This run uses the IHP SG13G2 PDK with a modified .lib file. The gates' delay, capacitance and power values were changed, so the results differ from those of the original IHP SG13G2. The other PDK files (.lef, .gds, wire RC) are unchanged.

**config.mk**
```make
export PLATFORM = ihp-sg13g2
export DESIGN_NAME = avalon_block_reader
export DESIGN_NICKNAME = d
export VERILOG_FILES = /design/src/rtl/avalon_block_reader_pkg.sv /design/src/rtl/avalon_block_reader_fifo.sv /design/src/rtl/avalon_block_reader.sv
export SDC_FILE = /design/constraint.sdc
export NUM_CORES = 1
export LEC_CHECK = 0
export BUFFER_PORTS_ARGS = -buffer_cell sg13g2_buf_2
export CAP_MARGIN = 20
export CORE_ASPECT_RATIO = 0.7
export CORE_MARGIN = 20
export CORE_UTILIZATION = 40
export CTS_BUF_LIST = sg13g2_buf_16
export DETAILED_ROUTE_END_ITERATION = 10
export LIB_FILES = /design/modified/sg13g2_stdcell_typ_1p20V_25C.lib
export PLACE_DENSITY = 0.77
export SLEW_MARGIN = 20
export SYNTH_ARGS = -nofsm -noshare
export SYNTH_HDL_FRONTEND = slang
export SYNTH_SLANG_ARGS = --single-unit
```
**constraint.sdc**
```tcl
create_clock -name clk -period 2.5 [get_ports clk]
set_input_delay 0.25 -clock clk [delete_from_list [all_inputs] [get_ports clk]]
set_output_delay 0.25 -clock clk [all_outputs]
set_load 0.02 [all_outputs]
```
**src/rtl/avalon_block_reader_pkg.sv**
```systemverilog
// Shared definitions for the Avalon block reader: FSM state encodings and
// output-buffer sizing. The buffer depth follows AVALON_READER_FIFO4_EN:
// defined -> 4-entry FIFO, undefined -> single-register buffer.
package avalon_block_reader_pkg;

  typedef enum logic [1:0] {
    S_IDLE    = 2'd0,
    S_EMITIR  = 2'd1,
    S_ESPERAR = 2'd2,
    S_FIN     = 2'd3
  } state_e;

`ifdef AVALON_READER_FIFO4_EN
  localparam int BUF_DEPTH = 4;
`else
  localparam int BUF_DEPTH = 1;
`endif

  // Occupancy counter width, wide enough to hold the value BUF_DEPTH itself.
  localparam int BUF_CNT_W = $clog2(BUF_DEPTH + 1);

endpackage

```
**src/rtl/avalon_block_reader_fifo.sv**
```systemverilog
// reader_fifo: small synchronous FIFO holding words read from the slave until
// the downstream consumer takes them. Head word is presented combinationally
// from storage; a push and pop in the same cycle keep the occupancy constant.
module reader_fifo #(
  parameter  int WIDTH = 8,
  parameter  int DEPTH = 4,
  localparam int PTR_W = (DEPTH > 1) ? $clog2(DEPTH) : 1,
  localparam int CNT_W = $clog2(DEPTH + 1)
) (
  input  logic             clk,
  input  logic             reset_n,
  input  logic             push_i,
  input  logic [WIDTH-1:0] push_data_i,
  input  logic             pop_i,
  output logic [WIDTH-1:0] head_o,
  output logic             valid_o,
  output logic [CNT_W-1:0] count_o
);

  // Storage is sized to the full pointer range so every pointer value indexes
  // a real entry; pointers still wrap at DEPTH-1.
  localparam int MEM_N = 1 << PTR_W;

  logic [WIDTH-1:0] mem_q [MEM_N];
  logic [PTR_W-1:0] wr_ptr_q;
  logic [PTR_W-1:0] rd_ptr_q;
  logic [CNT_W-1:0] count_q;
  logic             push_ok_s;
  logic             pop_ok_s;

  function automatic logic [PTR_W-1:0] ptr_next(input logic [PTR_W-1:0] ptr);
    if (ptr == PTR_W'(DEPTH - 1)) begin
      return {PTR_W{1'b0}};
    end else begin
      return ptr + PTR_W'(1);
    end
  endfunction

  // Qualify push/pop so an empty pop or an overflowing push cannot corrupt state.
  always_comb begin
    pop_ok_s  = pop_i && (count_q != {CNT_W{1'b0}});
    push_ok_s = push_i && ((count_q != CNT_W'(DEPTH)) || pop_ok_s);
  end

  // Storage, pointers and occupancy update.
  always_ff @(posedge clk or negedge reset_n) begin
    if (!reset_n) begin
      for (int i = 0; i < MEM_N; i++) begin
        mem_q[i] <= {WIDTH{1'b0}};
      end
      wr_ptr_q <= {PTR_W{1'b0}};
      rd_ptr_q <= {PTR_W{1'b0}};
      count_q  <= {CNT_W{1'b0}};
    end else begin
      if (push_ok_s) begin
        mem_q[wr_ptr_q] <= push_data_i;
        wr_ptr_q        <= ptr_next(wr_ptr_q);
      end
      if (pop_ok_s) begin
        rd_ptr_q <= ptr_next(rd_ptr_q);
      end
      case ({push_ok_s, pop_ok_s})
        2'b10:   count_q <= count_q + CNT_W'(1);
        2'b01:   count_q <= count_q - CNT_W'(1);
        default: count_q <= count_q;
      endcase
    end
  end

  assign head_o  = mem_q[rd_ptr_q];
  assign valid_o = (count_q != {CNT_W{1'b0}});
  assign count_o = count_q;

endmodule

```
**src/rtl/avalon_block_reader.sv**
```systemverilog
// avalon_block_reader: reads `cantidad` consecutive words starting at
// `direccion_base` through an Avalon master stage, one read outstanding at a
// time, and streams them out through reader_fifo with valid/ready handshake.
// Build option: AVALON_READER_FIFO4_EN selects a 4-entry output FIFO instead
// of a single-register buffer; the interface is unchanged.
module avalon_block_reader
  import avalon_block_reader_pkg::*;
#(
  parameter int DATA_BITS    = 8,
  parameter int ADDRESS_BITS = 5
) (
  input  logic                    clk,
  input  logic                    reset_n,
  input  logic                    iniciar,
  input  logic [ADDRESS_BITS-1:0] direccion_base,
  input  logic [ADDRESS_BITS-1:0] cantidad,
  output logic                    ocupado,
  output logic                    terminado,
  output logic                    leer,
  output logic                    escribir,
  output logic [ADDRESS_BITS-1:0] direccion,
  output logic [DATA_BITS-1:0]    datos_escribir,
  input  logic [DATA_BITS-1:0]    datos_leidos,
  input  logic                    transaccion_completada,
  output logic [DATA_BITS-1:0]    dato_salida,
  output logic                    dato_valido,
  input  logic                    dato_listo
);

  state_e                  state_q;
  logic                    leer_q;
  logic                    ocupado_q;
  logic                    terminado_q;
  logic [ADDRESS_BITS-1:0] direccion_q;
  logic [ADDRESS_BITS-1:0] restante_q;

  logic                    push_s;
  logic                    pop_s;
  logic [BUF_CNT_W-1:0]    fifo_count_s;
  logic [BUF_CNT_W-1:0]    fifo_count_d;
  logic                    slot_free_s;

  // A completion only counts while a read is outstanding; a pop is a handshake.
  always_comb begin
    push_s = (state_q == S_ESPERAR) && transaccion_completada;
    pop_s  = dato_valido && dato_listo;
  end

  // Occupancy after this edge, so the registered leer never overfills the buffer.
  always_comb begin
    fifo_count_d = fifo_count_s;
    if (push_s && !pop_s) begin
      fifo_count_d = fifo_count_s + BUF_CNT_W'(1);
    end else if (!push_s && pop_s) begin
      fifo_count_d = fifo_count_s - BUF_CNT_W'(1);
    end else begin
      fifo_count_d = fifo_count_s;
    end
    slot_free_s = (fifo_count_d < BUF_CNT_W'(BUF_DEPTH));
  end

  // Job FSM with registered leer/ocupado/terminado/direccion.
  always_ff @(posedge clk or negedge reset_n) begin
    if (!reset_n) begin
      state_q     <= S_IDLE;
      leer_q      <= 1'b0;
      ocupado_q   <= 1'b0;
      terminado_q <= 1'b0;
      direccion_q <= {ADDRESS_BITS{1'b0}};
      restante_q  <= {ADDRESS_BITS{1'b0}};
    end else begin
      case (state_q)
        S_IDLE: begin
          terminado_q <= 1'b0;
          leer_q      <= 1'b0;
          if (iniciar) begin
            direccion_q <= direccion_base;
            restante_q  <= cantidad;
            ocupado_q   <= 1'b1;
            if (cantidad == {ADDRESS_BITS{1'b0}}) begin
              state_q     <= S_FIN;
              terminado_q <= 1'b1;
            end else begin
              state_q <= S_EMITIR;
              leer_q  <= slot_free_s;
            end
          end else begin
            ocupado_q <= 1'b0;
          end
        end
        S_EMITIR: begin
          // leer_q high means the request is on the bus this cycle.
          if (leer_q) begin
            leer_q  <= 1'b0;
            state_q <= S_ESPERAR;
          end else begin
            leer_q <= slot_free_s;
          end
        end
        S_ESPERAR: begin
          if (transaccion_completada) begin
            direccion_q <= direccion_q + ADDRESS_BITS'(1);
            restante_q  <= restante_q - ADDRESS_BITS'(1);
            if (restante_q == ADDRESS_BITS'(1)) begin
              state_q     <= S_FIN;
              terminado_q <= 1'b1;
            end else begin
              state_q <= S_EMITIR;
              leer_q  <= slot_free_s;
            end
          end
        end
        S_FIN: begin
          // Buffered words keep draining on their own; the job is over.
          terminado_q <= 1'b0;
          ocupado_q   <= 1'b0;
          state_q     <= S_IDLE;
        end
        default: begin
          state_q     <= S_IDLE;
          leer_q      <= 1'b0;
          ocupado_q   <= 1'b0;
          terminado_q <= 1'b0;
        end
      endcase
    end
  end

  reader_fifo #(
    .WIDTH (DATA_BITS),
    .DEPTH (BUF_DEPTH)
  ) u_fifo (
    .clk         (clk),
    .reset_n     (reset_n),
    .push_i      (push_s),
    .push_data_i (datos_leidos),
    .pop_i       (pop_s),
    .head_o      (dato_salida),
    .valid_o     (dato_valido),
    .count_o     (fifo_count_s)
  );

  assign leer           = leer_q;
  assign ocupado        = ocupado_q;
  assign terminado      = terminado_q;
  assign direccion      = direccion_q;
  assign escribir       = 1'b0;
  assign datos_escribir = {DATA_BITS{1'b0}};

endmodule

```
**ihp-sg13g2_excerpts/config.mk**
```make
# Some lines of ihp-sg13g2/config.mk
# The design's config.mk overrides what is set with ?=.
export DONT_USE_CELLS += \
sg13g2_lgcp_1 \
sg13g2_sighold \
sg13g2_slgcp_1 \
sg13g2_dfrbp_2
export IO_PLACER_V ?= Metal2
export IO_PLACER_H ?= Metal3
export MIN_ROUTING_LAYER    ?= Metal2
export MAX_ROUTING_LAYER    ?= Metal5
```
**ihp-sg13g2_excerpts/tech.lef**
```lef
# Some lines of ihp-sg13g2/lef/sg13g2_tech.lef
LAYER Metal2
  TYPE ROUTING ;
  DIRECTION VERTICAL ;
  PITCH 0.48 ;
  WIDTH 0.20 ;
END Metal2
LAYER Metal3
  TYPE ROUTING ;
  DIRECTION HORIZONTAL ;
  PITCH 0.42 ;
  WIDTH 0.20 ;
END Metal3
LAYER Metal4
  TYPE ROUTING ;
  DIRECTION VERTICAL ;
  PITCH 0.48 ;
  WIDTH 0.20 ;
END Metal4
LAYER Metal5
  TYPE ROUTING ;
  DIRECTION HORIZONTAL ;
  PITCH 0.42 ;
  WIDTH 0.20 ;
END Metal5
# Some lines of ihp-sg13g2/lef/sg13g2_stdcell.lef
SITE CoreSite
  CLASS CORE ;
  SIZE 0.48 BY 3.78 ;
END CoreSite
```
**ihp-sg13g2_excerpts/setRC.tcl**
```tcl
# Some lines of ihp-sg13g2/setRC.tcl
# kohm/um and pF/um, for estimates until the routed wires are extracted.
set_layer_rc -layer Metal2 -resistance 2.53519E-03 -capacitance 1.69121E-04
set_layer_rc -layer Metal3 -resistance 1.54329E-03 -capacitance 1.82832E-04
set_layer_rc -layer Metal4 -resistance 6.31424E-04 -capacitance 1.66454E-04
set_layer_rc -layer Metal5 -resistance 6.84051E-04 -capacitance 8.57431E-05
set_wire_rc -signal -resistance 2.07259E-03 -capacitance 1.73072E-04
set_wire_rc -clock -resistance 2.48603E-03 -capacitance 1.44812E-04
```
**ihp-sg13g2_excerpts/modified/cells.lib**
```liberty
/* modified .lib (not the original values) */
/* An excerpt, not the whole library; the values are the modified ones that the flow read. It holds,
   for a selection of cell families, the type with the most instances after synthesis (run 1). Some
   cells of the worst setup path after layout (run 1) are included. Delay tables are given for some
   arcs of that path, cut to the rows and columns near its slews and loads. Where several tables fit
   an arc's edges, the slowest sets its delay; tables that set no delay on this path are left out.
   Further tables are examples, with their first few index points only. Other cells, attributes and
   tables are omitted. */
/* /design/modified/sg13g2_stdcell_typ_1p20V_25C.lib (modified) */
library (sg13g2_stdcell_typ_1p20V_25C) {
  delay_model : table_lookup;
  capacitive_load_unit (1,pf);
  leakage_power_unit : "1pW";
  time_unit : "1ns";
  voltage_unit : "1V";
  nom_voltage : 1.2;
  power_lut_template (POWER_7x7ds1) {
    variable_1 : input_transition_time;
    variable_2 : total_output_net_capacitance;
  }
  lu_table_template (TIMING_DELAY_7x7ds1) {
    variable_1 : input_net_transition;
    variable_2 : total_output_net_capacitance;
  }
  power_lut_template (passive_POWER_7x1ds1) {
    variable_1 : input_transition_time;
  }
  cell (sg13g2_a21oi_1) {
    area : 9.072;
    cell_leakage_power : 131.649;
    pin (Y) {
      direction : "output";
      function : "!((A1*A2)+B1)";
      timing () {
        related_pin : "A1";
        timing_sense : negative_unate;
        timing_type : combinational;
        cell_rise (TIMING_DELAY_7x7ds1) {
          index_1 ("0.0186, 0.0966, 0.174");
          index_2 ("0.001, 0.0234, 0.039");
          values ( \
            "0.0403428, 0.153685, 0.231113", \
            "0.0624771, 0.181599, 0.259392", \
            "0.0745935, 0.205069, 0.283852" \
          );
        }
      }
    }
    pin (A1) {
      direction : "input";
      capacitance : 0.00286322;
    }
    pin (A2) {
      direction : "input";
      capacitance : 0.00289702;
    }
    pin (B1) {
      direction : "input";
      capacitance : 0.00273438;
    }
  }
  cell (sg13g2_and2_1) {
    area : 9.072;
    cell_leakage_power : 101.831;
    pin (X) {
      direction : "output";
      function : "(A*B)";
      timing () {
        related_pin : "A";
        timing_sense : positive_unate;
        timing_type : combinational;
        cell_rise (TIMING_DELAY_7x7ds1) {
          index_1 ("0.0186, 0.0966");
          index_2 ("0.001, 0.0234, 0.039");
          values ( \
            "0.0576788, 0.117521, 0.155543", \
            "0.0856839, 0.146373, 0.184329" \
          );
        }
      }
    }
    pin (A) {
      direction : "input";
      capacitance : 0.00294937;
    }
    pin (B) {
      direction : "input";
      capacitance : 0.0029419;
    }
  }
  cell (sg13g2_buf_1) {
    area : 7.2576;
    cell_leakage_power : 88.2536;
    pin (X) {
      direction : "output";
      function : "A";
      timing () {
        related_pin : "A";
        timing_sense : positive_unate;
        timing_type : combinational;
        cell_rise (TIMING_DELAY_7x7ds1) {
          index_1 ("0.0186, 0.0966, 0.174");
          index_2 ("0.001, 0.0234, 0.039, 0.0648");
          values ( \
            "0.0462218, 0.107243, 0.147769, 0.214662", \
            "0.0771661, 0.138782, 0.179374, 0.246162", \
            "0.0965228, 0.158824, 0.199339, 0.266239" \
          );
        }
      }
    }
    pin (A) {
      direction : "input";
      capacitance : 0.00219549;
    }
  }
  cell (sg13g2_dfrbpq_1) {
    area : 48.9888;
    cell_leakage_power : 556.462;
    pin (Q) {
      direction : "output";
      function : "IQ";
      timing () {
        related_pin : "CLK";
        timing_sense : non_unate;
        timing_type : rising_edge;
        cell_rise (TIMING_DELAY_7x7ds1) {
          index_1 ("0.0186, 0.0966");
          index_2 ("0.001, 0.0234, 0.039");
          values ( \
            "0.165691, 0.234849, 0.280764", \
            "0.205516, 0.275284, 0.321322" \
          );
        }
      }
    }
    pin (CLK) {
      direction : "input";
      capacitance : 0.00243732;
      internal_power () {
        rise_power (passive_POWER_7x1ds1) {
          index_1 ("0.0186, 0.0966");
          values ( \
            "0.0166807, 0.0160974" \
          );
        }
      }
    }
    pin (D) {
      direction : "input";
      capacitance : 0.00124927;
    }
    pin (RESET_B) {
      direction : "input";
      capacitance : 0.00447626;
    }
    ff (IQ,IQN) {
      clear : "RESET_B'";
      clocked_on : "CLK";
      next_state : "D";
    }
  }
  cell (sg13g2_inv_1) {
    area : 5.4432;
    cell_leakage_power : 60.4831;
    pin (Y) {
      direction : "output";
      function : "!(A)";
      timing () {
        related_pin : "A";
        timing_sense : negative_unate;
        timing_type : combinational;
        cell_rise (TIMING_DELAY_7x7ds1) {
          index_1 ("0.0186, 0.0966, 0.174");
          index_2 ("0.001, 0.0234, 0.039");
          values ( \
            "0.0232381, 0.0959335, 0.144795", \
            "0.0450117, 0.143938, 0.194746", \
            "0.055889, 0.181964, 0.238698" \
          );
        }
      }
    }
    pin (A) {
      direction : "input";
      capacitance : 0.00312552;
    }
  }
  cell (sg13g2_mux2_1) {
    area : 18.144;
    cell_leakage_power : 283.29;
    pin (X) {
      direction : "output";
      function : "(!S*A0)+(S*A1)";
      timing () {
        related_pin : "S";
        timing_sense : negative_unate;
        timing_type : combinational;
        when : "(A0 * !A1)";
        cell_fall (TIMING_DELAY_7x7ds1) {
          index_1 ("0.174, 0.3294");
          index_2 ("0.001, 0.0234, 0.039");
          values ( \
            "0.228054, 0.305801, 0.34875", \
            "0.264063, 0.34192, 0.384752" \
          );
        }
      }
      internal_power () {
        related_pin : "S";
        rise_power (POWER_7x7ds1) {
          index_1 ("0.0186, 0.0966");
          index_2 ("0.001, 0.0234, 0.039");
          values ( \
            "0.0155213, 0.0161721, 0.0162191", \
            "0.0153651, 0.0159829, 0.0160828" \
          );
        }
      }
    }
    pin (A0) {
      direction : "input";
      capacitance : 0.00308641;
    }
    pin (A1) {
      direction : "input";
      capacitance : 0.00320192;
    }
    pin (S) {
      direction : "input";
      capacitance : 0.00560584;
    }
  }
  cell (sg13g2_nand2_1) {
    area : 7.2576;
    cell_leakage_power : 43.0602;
    pin (Y) {
      direction : "output";
      function : "!(A*B)";
    }
    pin (A) {
      direction : "input";
      capacitance : 0.0024819;
    }
    pin (B) {
      direction : "input";
      capacitance : 0.00256118;
    }
  }
  cell (sg13g2_nand3b_1) {
    area : 12.7008;
    pin (Y) {
      direction : "output";
      function : "!(!A_N*B*C)";
      timing () {
        related_pin : "B";
        timing_sense : negative_unate;
        timing_type : combinational;
        cell_fall (TIMING_DELAY_7x7ds1) {
          index_1 ("0.0966, 0.174");
          index_2 ("0.001, 0.0234, 0.039");
          values ( \
            "0.130455, 0.363762, 0.51476", \
            "0.157806, 0.413834, 0.567617" \
          );
        }
      }
    }
    pin (A_N) {
      direction : "input";
      capacitance : 0.0019114;
    }
    pin (B) {
      direction : "input";
      capacitance : 0.00255686;
    }
    pin (C) {
      direction : "input";
      capacitance : 0.00257126;
    }
  }
  cell (sg13g2_nor2_1) {
    area : 7.2576;
    cell_leakage_power : 49.7541;
    pin (Y) {
      direction : "output";
      function : "!(A+B)";
    }
    pin (A) {
      direction : "input";
      capacitance : 0.00349678;
    }
    pin (B) {
      direction : "input";
      capacitance : 0.00335692;
    }
  }
  cell (sg13g2_nor2b_1) {
    area : 9.072;
    pin (Y) {
      direction : "output";
      function : "!(A+!B_N)";
      timing () {
        related_pin : "A";
        timing_sense : negative_unate;
        timing_type : combinational;
        cell_rise (TIMING_DELAY_7x7ds1) {
          index_1 ("0.0186, 0.0966, 0.174");
          index_2 ("0.001, 0.0234");
          values ( \
            "0.0388542, 0.184897", \
            "0.0640795, 0.223696", \
            "0.0776779, 0.260482" \
          );
        }
      }
    }
    pin (A) {
      direction : "input";
      capacitance : 0.003362;
    }
    pin (B_N) {
      direction : "input";
      capacitance : 0.00260582;
    }
  }
  cell (sg13g2_o21ai_1) {
    area : 9.072;
    cell_leakage_power : 82.316;
    pin (Y) {
      direction : "output";
      function : "!((A1+A2)*B1)";
      timing () {
        related_pin : "A1";
        timing_sense : negative_unate;
        timing_type : combinational;
        cell_rise (TIMING_DELAY_7x7ds1) {
          index_1 ("0.0186, 0.0966, 0.174");
          index_2 ("0.001, 0.0234");
          values ( \
            "0.0942465, 0.315314", \
            "0.134441, 0.361005", \
            "0.160576, 0.400109" \
          );
        }
      }
      internal_power () {
        related_pin : "B1";
        rise_power (POWER_7x7ds1) {
          index_1 ("0.0186, 0.0966");
          index_2 ("0.001, 0.0234, 0.039");
          values ( \
            "0.00189875, 0.00247455, 0.002466", \
            "0.0017268, 0.00220992, 0.00225361" \
          );
        }
      }
    }
    pin (A1) {
      direction : "input";
      capacitance : 0.00269724;
    }
    pin (A2) {
      direction : "input";
      capacitance : 0.00267248;
    }
    pin (B1) {
      direction : "input";
      capacitance : 0.0025677;
    }
  }
  cell (sg13g2_or2_1) {
    area : 9.072;
    cell_leakage_power : 62.0433;
    pin (X) {
      direction : "output";
      function : "(A+B)";
      timing () {
        related_pin : "A";
        timing_sense : positive_unate;
        timing_type : combinational;
        cell_rise (TIMING_DELAY_7x7ds1) {
          index_1 ("0.0186, 0.0966");
          index_2 ("0.001, 0.0234");
          values ( \
            "0.054112, 0.117447", \
            "0.0897892, 0.153627" \
          );
        }
      }
    }
    pin (A) {
      direction : "input";
      capacitance : 0.00224656;
    }
    pin (B) {
      direction : "input";
      capacitance : 0.00209038;
    }
  }
  cell (sg13g2_tielo) {
    area : 7.2576;
    cell_leakage_power : 41.6506;
    pin (L_LO) {
      direction : "output";
      function : "0";
    }
  }
}
```
Results with the modified .lib:
# --- After elaboration in Yosys (flattened, before gate mapping) ---
# Index checks and enable logic that the tools add are counted.
totals:
  word_cells: 92
  register_bits: 34
op_classes:
  n_mux: 36
  n_reduce_logical: 21
  n_bitwise: 3
  eq_ne: 11
  addsub: 6
  order_cmp: 4
ops:
  columns: ["cell", "n"]
  rows:
  - ["8-bit two-way mux", 4]
  - ["5-bit two-way mux", 4]
  - ["5-bit case mux with 2 select lines", 2]
  - ["16-bit bitwise mux", 1]
  - ["1-bit two-way mux", 14]
  - ["3-bit AND reduction", 4]
  - ["2-bit two-way mux", 5]
  - ["8-bit demux with 1-bit select", 1]
  - ["2-bit inequality test (second input constant)", 4]
  - ["2-bit case mux with 4 select lines", 1]
  - ["1-bit logical AND", 7]
  - ["2-bit equality test (second input constant)", 3]
  - ["1-bit case mux with 3 select lines", 2]
  - ["2-bit nonzero test", 3]
  - ["3-bit nonzero test", 2]
  - ["5-bit by 1-bit adder with 5-bit output (second input constant)", 1]
  - ["5-bit by 1-bit equality test with 1-bit output (second input constant)", 1]
  - ["5-bit zero test", 1]
  - ["5-bit by 1-bit subtractor with 5-bit output (second input constant)", 1]
  - ["2-bit by 1-bit equality test with 1-bit output (second input constant)", 2]
  - ["2-bit greater-or-equal comparator (second input constant)", 2]
  - ["1-bit inverter with 2-bit output", 2]
  - ["1-bit case mux with 2 select lines", 2]
  - ["1-bit adder (second input constant)", 3]
  - ["8 further kinds", 9]

# --- Longest topological paths before layout ---
# Gate-level depths: netlist (run 1).
depth:
  depth_word: 10
  depth_mapped: 5
  ltp_nobuf: 4

# --- Modules after synthesis ---
# Synthesis (run 1) repeated with hierarchy kept, for this count alone.
unflattened:
  cells_unflattened: 151
  area_unflattened_um2: 2476.5
modules_own_cells:
  columns: ["mod", "seq_area_each_um2", "area_each_um2", "n_inst", "cells_each"]
  rows:
  - ["avalon_block_reader", 734.8, 1825.1, 1, 129]
  - ["reader_fifo", 440.9, 651.4, 1, 22]

# --- Worst setup path after synthesis (run 1) ---
# Ideal clock, no wire load.
synth_path:
  path_kind: "register -> register"
  startpoint: "reg state_q[0]"
  endpoint: "reg u_fifo.mem_q[10] (netlist bit)"
  setup_slack_ns: 1.521
  setup_ns: 0.131
  path_stages_with_launch: 5
  required_time_ns: 2.369
  period_less_slack_ns: 0.979
  arrival_time_ns: 0.847
  cell_sequence: "dfrbpq_1 > nand3b_1 > nor2b_1 > buf_4 > mux2_1"
synth_between:
  elab_chain_cells: 3
synth_rtl:
  columns: ["item", "line_no", "text"]
  rows:
  - ["from (decl)", "avalon_block_reader.sv:30", "state_e state_q;"]
  - ["from (signal assigned)", "avalon_block_reader.sv:65", "state_q <= S_IDLE;"]
  - ["from (signal assigned)", "avalon_block_reader.sv:81", "state_q <= S_FIN;"]
  - ["from (signal assigned)", "avalon_block_reader.sv:84", "state_q <= S_EMITIR;"]
  - ["2-bit equality test", "avalon_block_reader.sv:45", "push_s = (state_q == S_ESPERAR) && transaccion_completada;"]
  - ["1-bit logical AND", "avalon_block_reader.sv:45", null]
  - ["1-bit logical AND", "avalon_block_reader_fifo.sv:42", "push_ok_s = push_i && ((count_q != CNT_W'(DEPTH)) || pop_ok_s);"]
  - ["to (signal, indexed assignment)", "avalon_block_reader_fifo.sv:49", "mem_q[i] <= {WIDTH{1'b0}};"]
  - ["to (signal, indexed assignment)", "avalon_block_reader_fifo.sv:56", "mem_q[wr_ptr_q] <= push_data_i;"]
  - ["to (decl)", "avalon_block_reader_fifo.sv:24", "logic [WIDTH-1:0] mem_q [MEM_N];"]
# No other way between the ends.
# A chain may end at the register's enable or synchronous reset.

# --- Worst setup path in the final report (run 1) ---
layout_path:
  startpoint: "reg state_q[1]"
  endpoint: "reg u_fifo.mem_q[10] (netlist bit)"
# The elaborated chain is that of the path after synthesis.

# --- Cells and area after synthesis (run 1), for the excerpt's cell types ---
synth_cells_by_type:
  columns: ["cell_type", "n", "total_area_um2"]
  rows:
  - ["dfrbpq_1", 24, 1175.7]
  - ["o21ai_1", 14, 127.0]
  - ["mux2_1", 9, 163.3]
  - ["a21oi_1", 9, 81.6]
  - ["buf_1", 9, 65.3]
  - ["nand2_1", 9, 65.3]
  - ["nor2_1", 9, 65.3]
  - ["inv_1", 7, 38.1]
  - ["and2_1", 5, 45.4]
  - ["nor2b_1", 5, 45.4]
  - ["or2_1", 2, 18.1]
  - ["nand3b_1", 1, 12.7]
  - ["tielo", 1, 7.3]
  - ["other types (17)", 44, 487.9]
  - ["total", 148, 2398.5]

# --- Worst setup path after layout (run 1), arc by arc ---
# Extracted parasitics: loads include the wires, and delays are computed at the effective capacitance, not at the whole load.
layout_path_start:
  path_kind: "register -> register"
  launch_clock_arrival_ns: 0.1203
layout_path_arcs:
  columns: ["cell_type", "pins", "edge_in_out", "input_wire_delay_ns", "input_slew_ns", "output_load_pF", "cell_delay_ns", "t_out_ns"]
  rows:
  - ["dfrbpq_1", "CLK to Q", "rise to rise", 0.0000, 0.0192, 0.0157, 0.2113, 0.3316]
  - ["buf_1", "A to X", "rise to rise", 0.0001, 0.0763, 0.0272, 0.1404, 0.4721]
  - ["nand3b_1", "B to Y", "rise to fall", 0.0002, 0.1087, 0.0072, 0.2005, 0.6727]
  - ["nor2b_1", "A to Y", "fall to rise", 0.0000, 0.1513, 0.0068, 0.1190, 0.7917]
  - ["buf_1", "A to X", "rise to rise", 0.0000, 0.1050, 0.0572, 0.2282, 1.0200]
  - ["mux2_1", "S to X", "rise to fall", 0.0005, 0.2205, 0.0042, 0.2498, 1.2703]
layout_path_end:
  arrival_time_ns: 1.2704
  required_time_ns: 2.4907
  setup_slack_ns: 1.2204

Results with the modified .lib:
==> results of run 1 <==
-- per-layer routing --
layer | share of wire, % | up-vias | GRT usage [%] | routed length [um]
Metal5 | 0 | - | 0 | 0
Metal4 | 0.79 | 0 | 0 | 40
Metal3 | 41 | 10 | 7.718 | 2047
Metal2 | 59 | 480 | 13.95 | 2944
Metal1 | - | 622 | - | -
-- cell families after synthesis --
| kind of cell | count (synthesis) |
|---|---|
| flip-flops | 24 |
| buffers and inverters | 22 |
| multiplexers | 10 |
| AND/OR/NAND/NOR | 58 |
| other | 1 |
| AO/OA/AOI/OAI | 33 |
-- registers in the layout, indices dropped and copies added, names as in the netlist --
signal and count:
u_fifo.mem_q 8, u_fifo.count_o 1, state_q 2, restante_q 5, terminado 1, ocupado 1
leer 1, direccion 5
-- Yosys cell counts (all sizes together) (2+ instances only) --
cell type	instances
a21oi	9
a221oi	5
a22oi	4
and2	5
and3	2
buf	13
dfrbpq	24
inv	9
mux2	10
nand2	10
nand2b	7
nand3	6
nand4	2
nor2	9
nor2b	5
nor3	6
o21ai	14
or2	2
-- stage by stage --
stage | instances | total power, W | worst slack (ns)
after global routing | 197 | 0.002728 | 1.127
after global placement | 192 | 0.002033 | 1.283
final | 197 | 0.002620 | 1.220
after CTS | 197 | 0.002633 | 1.221
after floorplan | 156 | 0.001788 | 1.522
after detailed placement | 192 | 0.002047 | 1.225
-- power breakdown --
part | switching, W | internal, W
logic | 0.000324 | 0.000418
registers | 0.000111 | 0.00119
clock network | 0.000102 | 0.000480
total | 0.000537 | 0.00208
-- worst register-to-register path, stage by stage (launching register included) --
cell and delay, ns:
sg13g2_dfrbpq_1 0.21, sg13g2_buf_1 0.14, sg13g2_nand3b_1 0.20, sg13g2_nor2b_1 0.12, sg13g2_buf_1 0.23, sg13g2_mux2_1 0.25
-- path summary, 6_finish.rpt --
kind / endpoint / from / slack (ns) / cells after the start
worst min register to register: terminado / terminado / 0.33 / 2
worst max register to register: u_fifo.mem_q[10] / state_q[1] / 1.22 / 5
worst min-delay path: direccion[1] / direccion_base[1] / 0.30 / 3
max in group asynchronous: ocupado / reset_n / 1.72 / 3
worst max-delay path: u_fifo.mem_q[10] / state_q[1] / 1.22 / 5
min in group asynchronous: u_fifo.mem_q[15] / reset_n / 0.32 / 1
-- layout make-up --
| class | instances | area, um2 |
|---|---|---|
| fill | 319 | 2576 |
| multi-input combinational | 101 | 1051 |
| timing repair buffer | 49 | 426.4 |
| clock buffer | 5 | 226.8 |
| sequential | 24 | 1176 |
| inverter | 9 | 52.62 |
| tie | 9 | 65.32 |
==> out/metrics.yaml, run 1 <==
core_area_um2: 5574
clk_path_buf_depth: 2
area_growth_syn_to_layout_pct: 24.96
crit_path_cell_trace: "buf_1 > nand3b_1 > nor2b_1 > buf_1 > mux2_1"
setup_violations: 0
hold_viol_final: 0
sum_neg_setup_slack_ns: 0
final.setup_skew_ns: 0.001530
antenna_cells_inserted: 0
fin_nets: 222
critPathRequiredTime_ns: 2.49
via_per_inst: 5.645
final_design_area_no_fill_um2: 2997
path_class: "reg -> reg"
type_of_the_most_critical_hold_path: "in -> reg"
leakage_dissipation_nw: 135.5
synthCells: 148
rsz0062_at_grt: "false"
slowest_delay_ns: 0.25
clock-root-buffer: "sg13g2_buf_16"
clock_sinks: 24
detail_route.drc_violations: 0
area_share_of_the_leading_cell_type_in_the_synthesized_netlist_pct: 49.02
die-width_um: 132.6
synthXorXnorAreaFrac_pct: 0
rows: 16
firstDrtPassIters: 4
avg_wl_per_cell_um: 25.54
synth_comb_area_leader: "simple AND/OR/NAND/NOR gates"
timing.critical_path.buf_inv: 2
finalHoldWorstSlack_ns: 0.2984
gp_congestion: 0.4834
synth.avg_cell_area_um2: 16.21
grt_first_pass_wirelength_mm: 8.100
power.density_nw_per_um2: 874.2
drt-total-wl_mm: 5.032
worst-slew-pin-transition_ns: 0.3236
worstSkewPairLatency_ns: 0.12
final_layout_size_suffix_gt1_share_pct: 24.87
share_of_synthesized_area_occupied_by_flip_flops_and_latches_pct: 49.02
timing.fmax_ghz: 0.7815
dieHeight_um: 104.8
ctsResizeCount: 0
ys_types: 30
cap_violations: 0
delay_heaviest_family_cp: "buffers and inverters"
fp.dieArea_um2: 13890
routed-via-count: 1112
slew-limit-headroom_pct: 87.09
slowest_stage: "sg13g2_mux2_1"
final_antenna_net_count: 0
synthesis_stage_register_bit_count: 24
cts_post_setup_buffers_inserted: 0
end_kind: "register"
synth_simple_gate_area_share_pct: 22.09
ioPinCount: 49
place.detailed.hpwl_mm: 4.211
synth_top_flop_cell: "sg13g2_dfrbpq_1"
post-route-period-util_pct: 51.19
fanout_violations: 0
final_max_slew_viol_count: 0
most-common-layout-cells: "sg13g2_buf_2, sg13g2_dfrbpq_1, sg13g2_o21ai_1"
synth-warning-count: 1
overflow_after_grt: 0
start_util_pct: 43.03
ys_top_cells_by_area: "sg13g2_dfrbpq_1, sg13g2_mux2_1, sg13g2_o21ai_1"
grt_antenna_before_repair: 0
synth.area.mux_share_pct: 7.640
cts.clk_slew.worst_paths_ns: 0.02
tritoncts: "built"
timing.critical_path.mode_cell: "sg13g2_buf_1"
cts_inserted_buffers: 5
cp_data_arrival_time_ns: 1.27
critical_path_peak_fanout: 8
buffer_ports.inserted: 39
grt_use_total_pct: 5.196
mostFrequentLayoutCell: "sg13g2_buf_2"
finish.utilization_pct: 53.78
crit_path_start_kind: "register"
syn-cell-area_um2: 2399
min_period_ns: 1.280
cts_htree_levels: 2
peak_vdd_ir_mv: 5.912
synth_compound_area_share_pct: 14.06
status: "completed"
placement.cell_area_um2: 2771
detailedRoute.firstIterationViolations: 48
grt_start_max_net_pins: 9
first_global_vias: 1259
cts_hold_repair.buffers: 0
cell_type_with_the_highest_aggregate_area_in_the_netlist: "sg13g2_dfrbpq_1"
floorplan.tapcells: 0
Power figures use the tool's default switching activity.
==> run 2, diff against run 1 <==
clock period = 1.3 ns   (was 2.5 ns; I/O delays follow)
Results with the modified .lib:
==> out/metrics.yaml, run 2 (same netlist as run 1, synthesis figures left out) <==
gr-usage-metal2_pct: 13.25
cts.clk_slew.worst_paths_ns: 0.02
critPathRequiredTime_ns: 1.29
slowest_delay_ns: 0.27
grt_most_used_layer: "Metal2"
slowest_stage: "sg13g2_dfrbpq_1"
gp_congestion: 0.4774
hold_viol_final: 0
grt_first_pass_wirelength_mm: 7.797
worst-slew-pin-transition_ns: 0.2753
cts_inserted_buffers: 5
crit_path_start_kind: "register"
detailedRoute.firstIterationViolations: 56
fin_nets: 222
gr-usage-metal4_pct: 0
tritoncts: "built"
rsz0062_at_grt: "false"
cts_htree_levels: 2
clock_sinks: 24
status: "completed"
routed-via-count: 1151
metal4_layer_wire_length_in_the_routed_design_um: 38
antenna_cells_inserted: 0
min_period_ns: 1.180
timing.fmax_ghz: 0.8473
overflow_after_grt: 0
grt_start_max_net_pins: 9
final_max_slew_viol_count: 0
end_kind: "register"
peak_vdd_ir_mv: 11.04
cts_hold_repair.buffers: 0
slew-limit-headroom_pct: 89.02
post-route-period-util_pct: 90.78
rows: 16
core_area_um2: 5574
cts_post_setup_buffers_inserted: 0
drt-total-wl_mm: 4.840
ioPinCount: 49
largest-register: "u_fifo.mem_q"
gr-usage-metal3_pct: 7.438
power.density_nw_per_um2: 1675
ctsResizeCount: 0
via_per_inst: 5.843
delay_heaviest_family_cp: "simple AND/OR/NAND/NOR gates"
n_fill_cell: 319
leakage_dissipation_nw: 135.9
metal3_wire_length_mm: 2.035
route.layer.metal2.wl_mm: 2.766
type_of_the_most_critical_hold_path: "in -> reg"
detail_route.drc_violations: 0
avg_wl_per_cell_um: 24.57
place.detailed.hpwl_mm: 3.986
final_antenna_net_count: 0
buffer_ports.inserted: 39
floorplan.tapcells: 0
clock-root-buffer: "sg13g2_buf_16"
cp_data_arrival_time_ns: 1.17
first_global_vias: 1227
area_growth_syn_to_layout_pct: 25.11
crit_path_cell_trace: "nand3b_1 > nor2b_1 > buf_2 > mux2_1"
worstSkewPairLatency_ns: 0.12
fanout_violations: 0
most-common-layout-cells: "sg13g2_buf_2, sg13g2_dfrbpq_1, sg13g2_o21ai_1"
timing.critical_path.buf_inv: 1
sum_neg_setup_slack_ns: 0
firstDrtPassIters: 4
dieHeight_um: 104.8
final.setup_skew_ns: 0.0004864
path_class: "reg -> reg"
grt_antenna_before_repair: 0
clk_path_buf_depth: 2
final_layout_size_suffix_gt1_share_pct: 25.89
start_util_pct: 43.03
critical_path_peak_fanout: 8
mostFrequentLayoutCell: "sg13g2_buf_2"
dp.cells: 192
finalNonFillerCells: 197
fp.dieArea_um2: 13890
die-width_um: 132.6
setup_violations: 0
cap_violations: 0
largest_reg_flops: 8
grt_use_total_pct: 4.968
[run 2: changes by cell type in the layout (fill, tap and decap cells not counted)]
cell	change
sg13g2_buf_2	+2
sg13g2_buf_1	-2
[run 2: worst paths after layout]
kind,end,slack [ns],cells past startpoint,from
worst min-delay path,direccion[1],0.18,3,direccion_base[1]
max in group asynchronous,direccion[3],0.82,2,reset_n
worst max register to register,u_fifo.mem_q[10],0.12,4,state_q[1]
min in group asynchronous,u_fifo.mem_q[12],0.23,1,reset_n
worst max-delay path,u_fifo.mem_q[10],0.12,4,state_q[1]
worst min register to register,terminado,0.33,2,terminado
[run 2: stage by stage]
step	setup slack, ns	util (%)	hold slack [ns]	power, W	cell area (um2)
2_1_floorplan	0.3215	-	0.2328	0.003438	2457
3_3_place_gp	0.2057	49.77	0.3103	0.003918	2774
3_5_place_dp	0.1223	49.77	0.3146	0.003932	2774
4_1_cts	0.1012	53.84	0.1798	0.005046	3001
5_1_grt	0.03034	53.84	0.1970	0.005235	3001
6_report	0.1198	53.84	0.1850	0.005026	3001
[run 2: worst reg2reg max path, delay by kind of cell, from the launching register on]
family	cells	stage delay (ns)
mux	1	0.22
simple gates	2	0.40
flops	1	0.27
buf+inv	1	0.17
[run 2: per-layer routing]
metal / up-vias / share of wire (%)
Metal5: - / 0
Metal4: 0 / 0.79
Metal3: 12 / 42
Metal2: 516 / 57
Metal1: 623 / -
[run 2: layout make-up]
class                           count  area (um2)  area share (%)
Multi-Input combinational cell    101        1051           35.01
Clock buffer                        5       226.8           7.557
Inverter                            9       52.62           1.753
Sequential cell                    24        1176           39.18
Tie cell                            9       65.32           2.177
Timing Repair Buffer               49       430.0           14.33
[run 2: report_power, final]
group          total (W)  internal, W  switching, W
Sequential       0.00250      0.00228      0.000215
Combinational    0.00143     0.000810      0.000616
Clock            0.00110     0.000922      0.000182
==> run 3, diff against run 2 <==
ABC_AREA = 1   (was default)
PLACE_DENSITY = 0.76   (was 0.77)
Results with the modified .lib:
==> out/metrics.yaml, run 3 <==
ys_top_cells_by_area: "sg13g2_dfrbpq_1, sg13g2_a21oi_1, sg13g2_nor2_1"
core_area_um2: 5632
cell_type_with_the_highest_aggregate_area_in_the_netlist: "sg13g2_dfrbpq_1"
tritoncts: "built"
synth_most_common_cell: "sg13g2_a21oi_1"
clock-root-buffer: "sg13g2_buf_16"
cts.clk_slew.worst_paths_ns: 0.02
gp_congestion: 0.5046
most-common-layout-cells: "sg13g2_buf_2, sg13g2_a21oi_1, sg13g2_inv_1"
fp.dieArea_um2: 14130
floorplan.tapcells: 0
synth-warning-count: 1
grt_first_pass_wirelength_mm: 7.660
grt_use_total_pct: 4.855
peak_vdd_ir_mv: 9.676
start_util_pct: 43.69
overflow_after_grt: 0
end_kind: "register"
synth_top_flop_cell: "sg13g2_dfrbpq_1"
dp.cells: 212
mostFrequentLayoutCell: "sg13g2_buf_2"
grt_antenna_before_repair: 0
routed-via-count: 1130
fanout_violations: 0
drt-total-wl_mm: 4.640
clock_sinks: 24
slew-limit-headroom_pct: 90.05
first_global_vias: 1218
area_growth_syn_to_layout_pct: 24.85
dieHeight_um: 105.6
critical_path_peak_fanout: 8
cp_data_arrival_time_ns: 1.18
worst-slew-pin-transition_ns: 0.2495
hold_viol_final: 0
status: "completed"
min_period_ns: 1.189
cts_inserted_buffers: 5
clk_path_buf_depth: 2
regToRegSetupSlack_ns: 0.11
type_of_the_most_critical_hold_path: "in -> reg"
antenna_cells_inserted: 0
via_per_inst: 5.207
detailedRoute.firstIterationViolations: 70
final.setup_skew_ns: 0.0006862
largest-register: "u_fifo.mem_q"
share_of_synthesized_area_occupied_by_flip_flops_and_latches_pct: 47.79
cts_htree_levels: 2
detail_route.drc_violations: 0
synthesis_stage_register_bit_count: 24
largest_reg_flops: 8
synth.avg_cell_area_um2: 14.73
post-route-period-util_pct: 91.48
route.layer.metal2.wl_mm: 2.488
final_layout_size_suffix_gt1_share_pct: 23.96
critPathRequiredTime_ns: 1.29
crit_path_start_kind: "register"
area_share_of_the_leading_cell_type_in_the_synthesized_netlist_pct: 47.79
rsz0062_at_grt: "false"
setup_violations: 0
worstSkewPairLatency_ns: 0.12
avg_wl_per_cell_um: 21.38
ioPinCount: 49
sum_neg_setup_slack_ns: 0
leakage_dissipation_nw: 138.6
firstDrtPassIters: 4
timing.fmax_ghz: 0.8409
ys_types: 23
post_synth_most_frequent_cells: "sg13g2_a21oi_1, sg13g2_inv_1, sg13g2_dfrbpq_1"
synthCells: 167
worst_hold_path.num_cells: 2
metal3_wire_length_mm: 2.072
cap_violations: 0
finalNonFillerCells: 217
path_class: "reg -> reg"
grt_start_max_net_pins: 9
cts_post_setup_buffers_inserted: 0
die-width_um: 133.7
final_max_slew_viol_count: 0
metal4_layer_wire_length_in_the_routed_design_um: 79
rows: 16
final_antenna_net_count: 0
place.detailed.hpwl_mm: 3.818
fin_nets: 242
syn-cell-area_um2: 2460
power.density_nw_per_um2: 1701
buffer_ports.inserted: 39
worst_reg2reg_path_length_in_cells: 8
==> run 3: cell count changes in the layout (fill, tap and decap cells not counted), sizes merged, moves of 6 or more <==
cell | before | now
a21oi | 9 | 32
nor2 | 9 | 23
nand3 | 6 | 0
nand2b | 7 | 1
inv | 9 | 30
o21ai | 14 | 0
==> run 3: stage by stage <==
stage | total power (W) | hold slack [ns] | instance area [um2] | util (%) | setup WS, ns
after floorplan | 0.003633 | 0.2328 | 2518 | - | 0.1101
after CTS | 0.005242 | 0.2050 | 3068 | 54.48 | 0.06541
after global placement | 0.004087 | 0.2895 | 2841 | 50.45 | 0.1625
after global routing | 0.005468 | 0.2064 | 3072 | 54.54 | 0.02093
final | 0.005225 | 0.2111 | 3072 | 54.54 | 0.1107
after detailed placement | 0.004107 | 0.2879 | 2841 | 50.45 | 0.07568
==> run 3: layer usage <==
metal | part of all wire, % | up-vias | track usage, %
Metal5 | 0 | - | 0
Metal2 | 54 | 481 | 11.98
Metal1 | - | 631 | -
Metal3 | 45 | 18 | 7.980
Metal4 | 1.7 | 0 | 0
==> run 3: critical path, stage by stage (launching register included) <==
cell and delay (ns):
sg13g2_dfrbpq_1 0.25, sg13g2_buf_2 0.15, sg13g2_nor2_1 0.07, sg13g2_a22oi_1 0.11
sg13g2_nand2_2 0.14, sg13g2_inv_1 0.10, sg13g2_buf_1 0.12, sg13g2_a21oi_1 0.07
sg13g2_a21oi_1 0.06
==> run 3: cells by family (layout without fill, tap and decap cells) <==
| family | Yosys count | in the layout | synth area share (%) |
|---|---|---|---|
| simple gates | 50 | 50 | 17.26 |
| buf+inv | 42 | 84 | 11.65 |
| compound gates | 36 | 36 | 13.56 |
| flops | 24 | 24 | 47.79 |
| mux | 8 | 8 | 5.900 |
| xor+xnor | 6 | 6 | 3.540 |
| other cells | 1 | 9 | 0.2950 |
==> run 3: final cells by class <==
class | count | area [um2]
inverters | 30 | 181.4
clock buffers | 5 | 226.8
repair buffers | 49 | 431.8
multi-input cells | 100 | 990.7
flip-flops and latches | 24 | 1176
tie cells | 9 | 65.32
fillers | 310 | 2560
==> run 3: path summary, 6_finish.rpt <==
path | endpoint | startpoint
worst max register to register | direccion[3] | state_q[1]
worst min-delay path | u_fifo.mem_q[15] | datos_leidos[7]
worst max-delay path | direccion[3] | state_q[1]
worst min register to register | restante_q[4] | restante_q[4]
max in group asynchronous | u_fifo.mem_q[15] | reset_n
min in group asynchronous | restante_q[3] | reset_n
==> run 3: repair_timing <==
action                                  in CTS  in global routing
hold buffers                                 0                  0
endpoints found under the setup margin       0                 10
resized for setup                            0                  2
==> run 3: report_power, final <==
| group | total (W) | internal [W] | switching [W] |
|---|---|---|---|
| registers | 0.00247 | 0.00229 | 0.000182 |
| logic | 0.00163 | 0.000883 | 0.000751 |
| clock network | 0.00112 | 0.000923 | 0.000195 |
